### config.mk
export PLATFORM = asap7
export DESIGN_NAME = ms2pulses
export DESIGN_NICKNAME = d
export VERILOG_FILES = /design/src/rtl/ms2pulses_pkg.sv /design/src/rtl/ms_tick_prescaler.sv /design/src/rtl/ms2pulses.sv
export SDC_FILE = /design/constraint.sdc
export NUM_CORES = 1
export LEC_CHECK = 0
export CAP_MARGIN = 10
export CELL_PAD_IN_SITES_DETAIL_PLACEMENT = 0
export CELL_PAD_IN_SITES_GLOBAL_PLACEMENT = 1
export CORE_ASPECT_RATIO = 1.4
export CORE_UTILIZATION = 44
export CORNER = WC
export CTS_CLUSTER_DIAMETER = 40
export CTS_CLUSTER_SIZE = 14
export DETAILED_ROUTE_END_ITERATION = 16
export DONT_BUFFER_PORTS = 1
export HOLD_SLACK_MARGIN = 15.0
export PLACE_DENSITY = 0.86
export RECOVER_POWER = 100
export SYNTH_ARGS = -nofsm -noshare
export SYNTH_HDL_FRONTEND = slang
export SYNTH_SLANG_ARGS = --single-unit
### constraint.sdc
# times in ps, capacitances in fF
create_clock -name clk -period 490 [get_ports clk]
set_clock_uncertainty 15 [all_clocks]
set_input_delay 98 -clock clk [delete_from_list [all_inputs] [get_ports clk]]
set_output_delay 98 -clock clk [all_outputs]
set_load 1 [all_outputs]
### src/rtl/ms2pulses_pkg.sv
// Shared types and constants for the millisecond pulse-train generator.
package ms2pulses_pkg;

    // Controller states: waiting, timing a duration, one-cycle completion.
    typedef enum logic [1:0] {
        IDLE = 2'd0,
        RUN  = 2'd1,
        DONE = 2'd2
    } state_t;

    // Durations wrap at this value, matching the pulse-count converter's range.
    localparam int MS_MOD = 1000;

    // Default width of millisecond values.
    localparam int DEFAULT_MS_W = 11;

    // Folds a requested duration into the 0..MS_MOD-1 range.
    function automatic int unsigned msModulo(input int unsigned value);
        return value % MS_MOD;
    endfunction

endpackage

### src/rtl/ms_tick_prescaler.sv
// Free-running clock-cycle prescaler that marks the last cycle of each millisecond.
module ms_tick_prescaler #(
    parameter int CLK_PER_MS = 1000
) (
    input  logic clk,
    input  logic reset,
    input  logic clr,
    input  logic en,
    output logic tick
);

    localparam int CNT_W = (CLK_PER_MS > 1) ? $clog2(CLK_PER_MS) : 1;
    localparam logic [CNT_W-1:0] TERMINAL = CNT_W'(CLK_PER_MS - 1);

    logic [CNT_W-1:0] r_count;

    // Count 0..CLK_PER_MS-1 while enabled; clear has priority so timing restarts at zero.
    always_ff @(posedge clk) begin
        if (reset) begin
            r_count <= '0;
        end else if (clr) begin
            r_count <= '0;
        end else if (en) begin
            if (r_count == TERMINAL) begin
                r_count <= '0;
            end else begin
                r_count <= r_count + CNT_W'(1);
            end
        end
    end

    assign tick = (r_count == TERMINAL);

endmodule

### src/rtl/ms2pulses.sv
// Converts a millisecond duration into a train of 1 ms tick pulses plus a done strobe.
module ms2pulses
    import ms2pulses_pkg::*;
#(
    parameter int CLK_PER_MS = 1000,
    parameter int MS_W       = DEFAULT_MS_W
) (
    input  logic            clk,
    input  logic            reset,
    input  logic [MS_W-1:0] ms,
    input  logic            start,
    input  logic            abort,
    output logic            tick,
    output logic            busy,
    output logic            done,
    output logic [MS_W-1:0] remaining
);

    state_t          r_state;
    state_t          w_nextState;
    logic [MS_W-1:0] r_remaining;
    logic [MS_W-1:0] w_loadValue;
    logic            w_prescTick;
    logic            w_prescClr;
    logic            w_prescEn;
    logic            w_tick;
    logic            w_startAccepted;
    logic            w_decrement;
    logic            w_lastMs;

    // Requested durations are folded into 0..999 at load time.
    assign w_loadValue = MS_W'(msModulo(32'(ms)));

    // A restart while RUN needs an abort first; abort always wins over start.
    assign w_startAccepted = start && !abort && (r_state != RUN);

    // Tick comes purely from registers so no input reaches an output combinationally.
    assign w_tick = (r_state == RUN) && w_prescTick;

    // A tick that coincides with abort is shown but does not consume a millisecond.
    assign w_decrement = w_tick && !abort && (r_remaining != '0);
    assign w_lastMs    = (r_remaining == MS_W'(1));

    // Prescaler only runs in RUN and sits at zero otherwise, so every run starts aligned.
    assign w_prescEn  = (r_state == RUN);
    assign w_prescClr = (r_state != RUN) || abort;

    ms_tick_prescaler #(
        .CLK_PER_MS(CLK_PER_MS)
    ) u_prescaler (
        .clk  (clk),
        .reset(reset),
        .clr  (w_prescClr),
        .en   (w_prescEn),
        .tick (w_prescTick)
    );

    // State register.
    always_ff @(posedge clk) begin
        if (reset) begin
            r_state <= IDLE;
        end else begin
            r_state <= w_nextState;
        end
    end

    // Next-state decision: abort first, then start/expiry handling per state.
    always_comb begin
        w_nextState = r_state;
        if (abort) begin
            w_nextState = IDLE;
        end else begin
            case (r_state)
                IDLE: begin
                    if (w_startAccepted) begin
                        w_nextState = (w_loadValue == '0) ? DONE : RUN;
                    end
                end
                RUN: begin
                    if (w_decrement && w_lastMs) begin
                        w_nextState = DONE;
                    end
                end
                DONE: begin
                    if (w_startAccepted) begin
                        w_nextState = (w_loadValue == '0) ? DONE : RUN;
                    end else begin
                        w_nextState = IDLE;
                    end
                end
                default: begin
                    w_nextState = IDLE;
                end
            endcase
        end
    end

    // Remaining-time counter: load on an accepted start, count down on each tick, hold otherwise.
    always_ff @(posedge clk) begin
        if (reset) begin
            r_remaining <= '0;
        end else if (w_startAccepted) begin
            r_remaining <= w_loadValue;
        end else if (w_decrement) begin
            r_remaining <= r_remaining - MS_W'(1);
        end
    end

    assign tick      = w_tick;
    assign busy      = (r_state == RUN);
    assign done      = (r_state == DONE);
    assign remaining = r_remaining;

endmodule

==> metrics, run 1 <==
CTS buffer count 3; Tcrit/Tclk final 99.7%; syn_area_per_cell 0.119 µm²; top-area cell type share of the netlist area 27.3%; FF+latch count, synth 23; critical path buffer and inverter count 1; root buffer cell BUFx2; vias 1857; leading area contributor after synthesis DFFHQNx1; final core utilization 52.5%; Gate power share 24.2%; drt first pass iters 2; Initial Utilization 45.3%; DRC violations left 0; max-cap viol count 0; FMAX 2050 MHz; port buffer count 0; sequential share of the synthesized area 27.3%; RePlAce Congestion 0.528; Layout Nets 250; clock transition at the registers of the reported paths 62 ps; Die X 8.31 µm; drt wl/cell 1.64 µm; Sw Pwr 0.0000249 W; Final Max Slew Viols 0; H-tree depth 1; Core Region 54.1 µm²; crit-path cells OR3x1 -> BUFx2 -> OR5x1 -> NOR3x1 -> AND3x1 -> AND5x1 -> AO221x2; Final min period 489 ps; async set-reset flop share out of synthesis 0%; Worst setup EP type flip-flop; WS Path Type reg -> reg; predominant post-synthesis flop cell DFFHQNx1; Worst Tran Pin Value 81.4 ps; full die area 90.0 µm²; worst skew pair latency 72 ps; Cell Rows 32; Detailed Place HPWL 404 µm; die span in y 10.8 µm; final hold viol count 0; Ys Warns 1; antenna cells 0; critical path's top delay family simple AND/OR/NAND/NOR gates; M2 WL 162 µm; Lkg Pwr 343 nW; Total GRT Usage 6.77%; Via density 6.23; CTS Sinks 23; Clock Power Share 26.7%; Hold Crit Class in -> reg; Switching Fraction 26.5%; Net Count, Synth 221; Hold Slack 22.4 ps; Layout fillers 295; Setup Viol. Count Final 0; DRT iter0 DRCs 9; Synth cell types 39; Fin Setup TNS 0 ps; Synth Instances 206; most common library cell in the layout ignoring fill and taps BUFx2; Boundary Pins 29; largest cells by area after synthesis DFFHQNx1 27%, AND2x2 5.7%, NAND2x1 5.4%; first-pass GRT wire length 800 µm; Critical Path Max Stage Delay 95 ps; slowest CP cell DFFHQNx1; CTS tree done; Max rail drop VDD 0.947 mV; Seq pwr share 49.1%; CP Launch Type flip-flop; M4 routed WL 35 µm; Routed M3 length 270 µm; RSZ-0062 raised after global routing true; vias in the first global route 1827; Routed Wire Length 488 µm; critical path fanouts, max 3; Worst Path Required 527 ps; crit path DAT 526 ps; Internal Dissipation 0.0000686 W; antenna-violating nets left 0; area grow syn2layout 15.9%; pin count of the biggest net entering global routing 14; mapped cell area 24.5 µm²; power per cell area 3300 nW/µm²; layout cell share with drive strength beyond 1 40.6%; most frequent cells in the layout 36 x BUFx2, 25 x INVx1, 23 x DFFHQNx1, 16 x AND2x2, 15 x NAND2x1; overflow left after global routing 0; status finished clean; Slew headroom 74.6%; flop-to-flop setup slack 1 ps; Bufs on Longest Clock Path 2
-- power groups by stage --
stage                      logic, W  registers [W]  clock network, W
after floorplan           0.0000200      0.0000487                 0
after global placement    0.0000223      0.0000479                 0
after detailed placement  0.0000224      0.0000479                 0
after CTS                 0.0000229      0.0000460         0.0000250
after global routing      0.0000237      0.0000462         0.0000261
final                     0.0000227      0.0000461         0.0000250
-- what timing repair did --
item	in CTS	in global routing
hold endpoints to repair	2	0
hold buffers	3	0
setup endpoints to repair	4	7
setup buffers	3	2
pin swaps	3	8
gates resized for setup	2	2
-- layout make-up --
cell class	instances	area [µm²]	share of cell area (%)
sequential	23	6.71	23.6
clock buffer	4	0.423	1.49
inverter	27	1.27	4.46
multi-input combinational	145	15.6	54.8
tap	64	1.87	6.57
timing repair buffer	35	2.58	9.08
-- worst register-to-register path: cells and delay by family (launching register included) --
family / cells / stage delay, ps
buffers and inverters: 1 / 36
and+or+nand+nor: 5 / 288
AOI/OAI and AO/OA: 1 / 34
DFF: 1 / 95
-- flip-flops by register name (all words and copies together) (netlist names) --
signal	flops
remaining	11
u_prescaler.r_count	10
r_state	2
-- kinds of logic after synthesis --
| family | after synthesis | synth area share [%] |
|---|---|---|
| buffers and inverters | 38 | 9.16 |
| AO/OA/AOI/OAI | 41 | 19.8 |
| flip-flops | 23 | 27.3 |
| XOR/XNOR | 12 | 7.91 |
| AND/OR/NAND/NOR | 92 | 35.8 |
-- Yosys cell counts, drive strengths merged, types with 2 or more instances --
master and n:
AOI21 2, AND5 4, DFFHQN 23, NAND2 15
BUF 11, AO21 7, OAI21 5, OA211 7
OR2 5, AND3 11, NOR2 7, XNOR2 8
NAND3 2, OR3 14, INV 27, OR5 6
AND4 8, OR4 3, AO22 3, AND2 16
OA21 9, XOR2 4, AO32 2
-- path summary, 6_finish.rpt --
check	from	end	cells past startpoint
setup / recovery	u_prescaler.r_count[1]$_SDFFE_PP0P_	remaining[9]$_SDFFE_PP0P_	7
setup reg to reg	u_prescaler.r_count[1]$_SDFFE_PP0P_	remaining[9]$_SDFFE_PP0P_	7
hold reg to reg	u_prescaler.r_count[2]$_SDFFE_PP0P_	u_prescaler.r_count[2]$_SDFFE_PP0P_	3
hold / removal	ms[2]	remaining[2]$_SDFFE_PP0P_	2
-- stage by stage --
| step | power, W | std cells | setup slack [ps] | area, µm² |
|---|---|---|---|---|
| 2_1_floorplan | 0.0000686 | 206 | -3.98 | 24.5 |
| 5_1_grt | 0.0000960 | 298 | -7.71 | 28.4 |
| 4_1_cts | 0.0000939 | 296 | 0.869 | 28.3 |
| 3_3_place_gp | 0.0000702 | 286 | 7.40 | 27.4 |
| 3_5_place_dp | 0.0000703 | 286 | 1.57 | 27.4 |
| 6_report | 0.0000938 | 298 | 1.32 | 28.4 |
-- metal layers --
metal | GRT usage [%] | part of all wire [%]
M7 | 0 | 0
M2 | 12.0 | 33
M6 | 0 | 0
M5 | 2.31 | 4.1
M4 | 1.86 | 7.2
M3 | 16.2 | 55
Power figures use the tool's default switching activity.
==> run 2, diff against run 1 <==
--- a/config.mk
+++ b/config.mk
@@ -17,7 +17,7 @@
 export DONT_BUFFER_PORTS = 1
 export HOLD_SLACK_MARGIN = 15.0
 export PLACE_DENSITY = 0.86
-export RECOVER_POWER = 100
+export RECOVER_POWER = 25
 export SYNTH_ARGS = -nofsm -noshare
 export SYNTH_HDL_FRONTEND = slang
 export SYNTH_SLANG_ARGS = --single-unit
==> run 2 against run 1 <==
Net effect:
- fmax increased by 0.36%
- design area increased by 0.21%
- highest routed layer unchanged
- sequential power about the same
==> metrics, run 2 (synthesized netlist as in run 1, its figures left out) <==
Cell Rows 32 (unchanged); full die area 90.0 µm² (unchanged); Tcrit/Tclk final 99.4% (-0.36 points); CTS Sinks 23 (unchanged); Hold Slack 23.3 ps (+0.890 ps); max-cap viol count 0 (unchanged); Initial Utilization 45.3% (unchanged); worst skew pair latency 72 ps (about the same); Final min period 487 ps (-1.75 ps); Layout Nets 250 (unchanged); overflow left after global routing 0 (unchanged); layout cell share with drive strength beyond 1 41.5% (+0.85 points); most common library cell in the layout ignoring fill and taps BUFx2; first-pass GRT wire length 800 µm (unchanged); Worst Path Required 377 ps (-150 ps); root buffer cell BUFx2; status finished clean; area grow syn2layout 16.1%; worst r2r src u_prescaler.r_count[1]$_SDFFE_PP0P_; Hold Crit Class in -> reg; antenna cells 0 (unchanged); Final Max Slew Viols 0 (unchanged); Detailed Place HPWL 404 µm (unchanged); Die X 8.31 µm (unchanged); Layout fillers 292 (-1.0%); drt first pass iters 3 (+1); DRC violations left 0 (unchanged); Setup crit start u_prescaler.r_count[1]$_SDFFE_PP0P_; Lkg Pwr 346 nW (+0.94%); CTS tree done; Setup WS post-layout 3.08 ps (+1.75 ps); Routed Wire Length 486 µm (-0.41%); CTS buffer count 3 (unchanged); crit path DAT 374 ps (-152 ps); CP Launch Type flip-flop; hold path startpoint ms[2]; Worst setup EP type output pin; RSZ-0062 raised after global routing true; Setup Viol. Count Final 0 (unchanged); number of flip-flops in the largest register 11 (unchanged); port buffer count 0 (unchanged); Total GRT Usage 6.77% (unchanged); vias 1840 (-0.92%); H-tree depth 1 (unchanged); WS Path Type reg -> out; final hold viol count 0 (unchanged); Slew headroom 74.4% (-0.14 points); drt wl/cell 1.63 µm (-0.41%); DRT iter0 DRCs 11 (+2); die span in y 10.8 µm (unchanged); clock transition at the registers of the reported paths 61 ps (about the same); vias in the first global route 1827 (unchanged); pin count of the biggest net entering global routing 14 (unchanged); critical path fanouts, max 3 (unchanged); Core Region 54.1 µm² (unchanged); antenna-violating nets left 0 (unchanged); FMAX 2050 MHz (+0.36%); Via density 6.17 (-0.92%); Bufs on Longest Clock Path 2 (unchanged); Pwr Total 0.0000938 W (about the same); power per cell area 3290 nW/µm² (-0.22%); worst slack, placed 1.57 ps (unchanged); Boundary Pins 29 (unchanged); Max rail drop VDD 0.941 mV (-0.64%); Worst Tran Pin Value 81.8 ps (+0.434 ps); RePlAce Congestion 0.528 (unchanged); most frequent cells in the layout 34 x BUFx2, 24 x INVx1, 23 x DFFHQNx1, 16 x AND2x2, 15 x NAND2x1
[run 2: cell types whose count changed in the layout (fill, tap and decap cells not counted)]
| cell | change |
|---|---|
| BUFx3 | +2 |
| INVx1 | -1 |
| BUFx2 | -2 |
| AND3x1 | -1 |
| AND3x2 | +1 |
| INVx2 | +1 |
[run 2: repair_timing]
action,CTS,global route
pin swaps,3,8
endpoints found under the setup margin,4,7
hold endpoints to repair,2,0
setup buffers,3,2
hold buffers,3,0
resized for setup,2,2
[run 2: cell type report]
| cell class | count | area [µm²] | share of cell area [%] |
|---|---|---|---|
| Tap cell | 64 | 1.87 | 6.55 |
| Sequential cell | 23 | 6.71 | 23.6 |
| Clock buffer | 4 | 0.423 | 1.48 |
| Inverter | 27 | 1.28 | 4.51 |
| Multi-Input combinational cell | 145 | 15.6 | 54.7 |
| Timing Repair Buffer | 35 | 2.61 | 9.17 |
[run 2: path summary, 6_finish.rpt]
| path | to | cells past startpoint | slack [ps] |
|---|---|---|---|
| hold reg to reg | u_prescaler.r_count[2]$_SDFFE_PP0P_ | 3 | 102 |
| hold / removal | remaining[2]$_SDFFE_PP0P_ | 2 | 23 |
| setup / recovery | tick | 5 | 3 |
| setup reg to reg | remaining[9]$_SDFFE_PP0P_ | 7 | 7 |
[run 2: power breakdown]
part | switching [W] | total [W] | internal, W
Sequential | 0.000000745 | 0.0000460 | 0.0000452
Clock | 0.0000133 | 0.0000250 | 0.0000117
Combinational | 0.0000108 | 0.0000227 | 0.0000116
Total | 0.0000249 | 0.0000938 | 0.0000686
[run 2: metrics by stage]
step | setup TNS [ps] | std cells | util (%) | area, µm²
2_1_floorplan | -3.98 | 206 | - | 24.5
3_3_place_gp | 0 | 286 | 50.6 | 27.4
3_5_place_dp | 0 | 286 | 50.6 | 27.4
4_1_cts | 0 | 296 | 52.3 | 28.3
5_1_grt | -10.2 | 298 | 52.6 | 28.5
6_report | 0 | 298 | 52.6 | 28.5
[run 2: per-layer routing]
layer / vias to the layer above / GRT usage, % / wire [µm] / share of wire, %
M1: 779 / - / - / -
M2: 977 / 12.0 / 164 / 34
M3: 68 / 16.2 / 269 / 55
M4: 16 / 1.86 / 32 / 6.6
M5: 0 / 2.31 / 19 / 3.9
M6: 0 / 0 / 0 / 0
M7: - / 0 / 0 / 0
[run 2: critical path: stages, from the launching register on]
cell      delay, ps
DFFHQNx1         95
OR3x1            54
OR3x1            54
BUFx3            36
OR2x4            49
INVx2            13
==> run 3, diff against run 2 <==
--- a/config.mk
+++ b/config.mk
@@ -18,6 +18,7 @@
 export HOLD_SLACK_MARGIN = 15.0
 export PLACE_DENSITY = 0.86
 export RECOVER_POWER = 25
+export SETUP_SLACK_MARGIN = 50.0
 export SYNTH_ARGS = -nofsm -noshare
 export SYNTH_HDL_FRONTEND = slang
 export SYNTH_SLANG_ARGS = --single-unit
==> run 3 against run 2 <==
Net effect:
- design area increased by 5.0%
- fmax increased by 1.6%
- first-iteration DRC count increased to 2.5 times the previous value
- worst hold slack got worse by 0.36 ps
- global-route usage increased by 0.12 points
- power increased by 2.9%
- clock-buffer cell count unchanged
- cell count increased by 3.0%
- register-to-register slack improved by 7 ps
- critical path type unchanged
- largest power group unchanged
==> metrics, run 3 (synthesized netlist as in run 1, its figures left out) <==
status finished clean; final core utilization 55.3% (+2.6 points); Boundary Pins 29 (unchanged); Layout Nets 259 (+3.6%); area grow syn2layout 21.9%; Total GRT Usage 6.89% (+0.12 points); Via density 6.36 (+2.9%); Hold Crit Depth 2 (unchanged); worst r2r dst u_prescaler.r_count[8]$_SDFFE_PP0P_; Layout fillers 302 (+3.4%); port buffer count 0 (unchanged); Critical Path Max Stage Delay 94 ps (-2 ps); M2 WL 161 µm (-1.8%); vias 1951 (+6.0%); power per cell area 3220 nW/µm² (-2.1%); overflow left after global routing 0 (unchanged); Worst path most repeated cell OR3x1; critical path fanouts, max 2 (-1); M4 routed WL 35 µm (+9.4%); CTS Sinks 23 (unchanged); WS Path Type reg -> out; H-tree depth 1 (unchanged); RePlAce Congestion 0.515 (-2.5%); crit-path cells OR3x1 -> OR3x1 -> BUFx3 -> OR2x4 -> INVx3; Final Max Slew Viols 0 (unchanged); root buffer cell BUFx2; CTS buffer count 3 (unchanged); Worst Path Required 377 ps (about the same); Worst R2R Path Depth 8 (+1); RSZ-0062 raised after global routing true; max-cap viol count 0 (unchanged); Detailed Place HPWL 406 µm (+0.40%); Setup Viol. Count Final 0 (unchanged); Die X 8.31 µm (unchanged); CP Launch Type flip-flop; drt wl/cell 1.63 µm (-0.14%); drt first pass iters 4 (+1); worst skew pair latency 73 ps (about the same); DRC violations left 0 (unchanged); number of flip-flops in the largest register 11 (unchanged); Max rail drop VDD 1.20 mV (+28%); die span in y 10.8 µm (unchanged); Core Region 54.1 µm² (unchanged); most common library cell in the layout ignoring fill and taps BUFx2; Final min period 479 ps (-7.82 ps); final hold viol count 0 (unchanged); vias in the first global route 1906 (+4.3%); hold path startpoint ms[2]; Tcrit/Tclk final 97.8% (-1.6 points); Lkg Pwr 382 nW (+11%); Worst Tran Pin Value 97.5 ps (+15.7 ps); Initial Utilization 45.3% (unchanged); slowest CP cell DFFHQNx1; Pwr Total 0.0000964 W (+2.9%); antenna-violating nets left 0 (unchanged); most frequent cells in the layout 36 x BUFx2, 24 x INVx1, 23 x DFFHQNx1; full die area 90.0 µm² (unchanged); DRT iter0 DRCs 28 (+17); Routed M3 length 283 µm (+5.2%); crit path DAT 366 ps (-8 ps); FMAX 2090 MHz (+1.6%); worst r2r src u_prescaler.r_count[1]$_SDFFE_PP0P_; Hold Path End remaining[2]$_SDFFE_PP0P_; first-pass GRT wire length 813 µm (+1.6%); layout cell share with drive strength beyond 1 45.3% (+3.8 points); pin count of the biggest net entering global routing 14 (unchanged); Routed Wire Length 500 µm (+2.9%); Cell Rows 32 (unchanged); Slew headroom 69.5% (-4.9 points); uppermost layer routed M5; Worst setup EP type output pin; Hold Crit Class in -> reg; CTS tree done; Bufs on Longest Clock Path 2 (unchanged); antenna cells 0 (unchanged); flop-to-flop setup slack 14 ps (+7 ps); clock transition at the registers of the reported paths 60 ps (about the same)
-- run 3: cell types whose count changed in the layout (fill, tap and decap cells not counted), sizes merged --
cell  before  now
BUF       39   48
-- run 3: final cells by class --
type / instances / area, µm² / area share (%)
Multi-Input combinational cell: 145 / 16.0 / 53.5
Sequential cell: 23 / 6.71 / 22.4
Timing Repair Buffer: 44 / 3.60 / 12.0
Tap cell: 64 / 1.87 / 6.24
Inverter: 27 / 1.30 / 4.34
Clock buffer: 4 / 0.423 / 1.41
-- run 3: through the flow --
| step | area, µm² | TNS (ps) | worst slack [ps] | cells | hold slack [ps] |
|---|---|---|---|---|---|
| floorplan | 24.7 | -3.80 | -3.80 | 206 | 79.4 |
| global placement | 27.6 | 0 | 13.2 | 286 | 75.4 |
| detailed placement | 27.6 | 0 | 7.45 | 286 | 75.5 |
| CTS | 29.6 | 0 | 12.2 | 306 | 22.3 |
| global route | 29.9 | 0 | 0.553 | 307 | 18.0 |
| finish | 29.9 | 0 | 10.9 | 307 | 22.9 |
-- run 3: worst max path at each step --
stage                                        start                         to  slack, ps
4_1_cts        u_prescaler.r_count[0]$_SDFFE_PP0P_                       tick         12
2_1_floorplan  u_prescaler.r_count[0]$_SDFFE_PP0P_    r_state[0]$_SDFFE_PP0P_         -4
3_3_place_gp   u_prescaler.r_count[8]$_SDFFE_PP0P_  remaining[1]$_SDFFE_PP0P_         13
3_5_place_dp   u_prescaler.r_count[8]$_SDFFE_PP0P_  remaining[1]$_SDFFE_PP0P_          7
6_report       u_prescaler.r_count[1]$_SDFFE_PP0P_                       tick         11
5_1_grt        u_prescaler.r_count[0]$_SDFFE_PP0P_                       tick        0.6
-- run 3: what timing repair did --
item                                   4_1_cts  5_1_grt
endpoints found under the hold margin        2        0
pin swaps                                   19       15
hold buffers                                 3        0
resized for setup                            8        7
setup buffers                               13        1
setup endpoints to repair                   15       19
-- run 3: critical path, delay by kind of cell, from the launching register on --
family                 cells  cell delay [ps]
buffers and inverters      2               45
DFF                        1               94
and+or+nand+nor            3              155
-- run 3: power breakdown --
part | switching, W | total (W) | internal [W]
combinational | 0.0000116 | 0.0000253 | 0.0000134
sequential | 0.000000795 | 0.0000461 | 0.0000452
clock | 0.0000133 | 0.0000250 | 0.0000117
total | 0.0000257 | 0.0000964 | 0.0000703
-- run 3: layer usage --
layer	track usage, %	up-vias
M7	0	-
M2	12.4	1040
M5	2.73	0
M4	1.72	18
M6	0	0
M1	-	796
M3	16.2	97
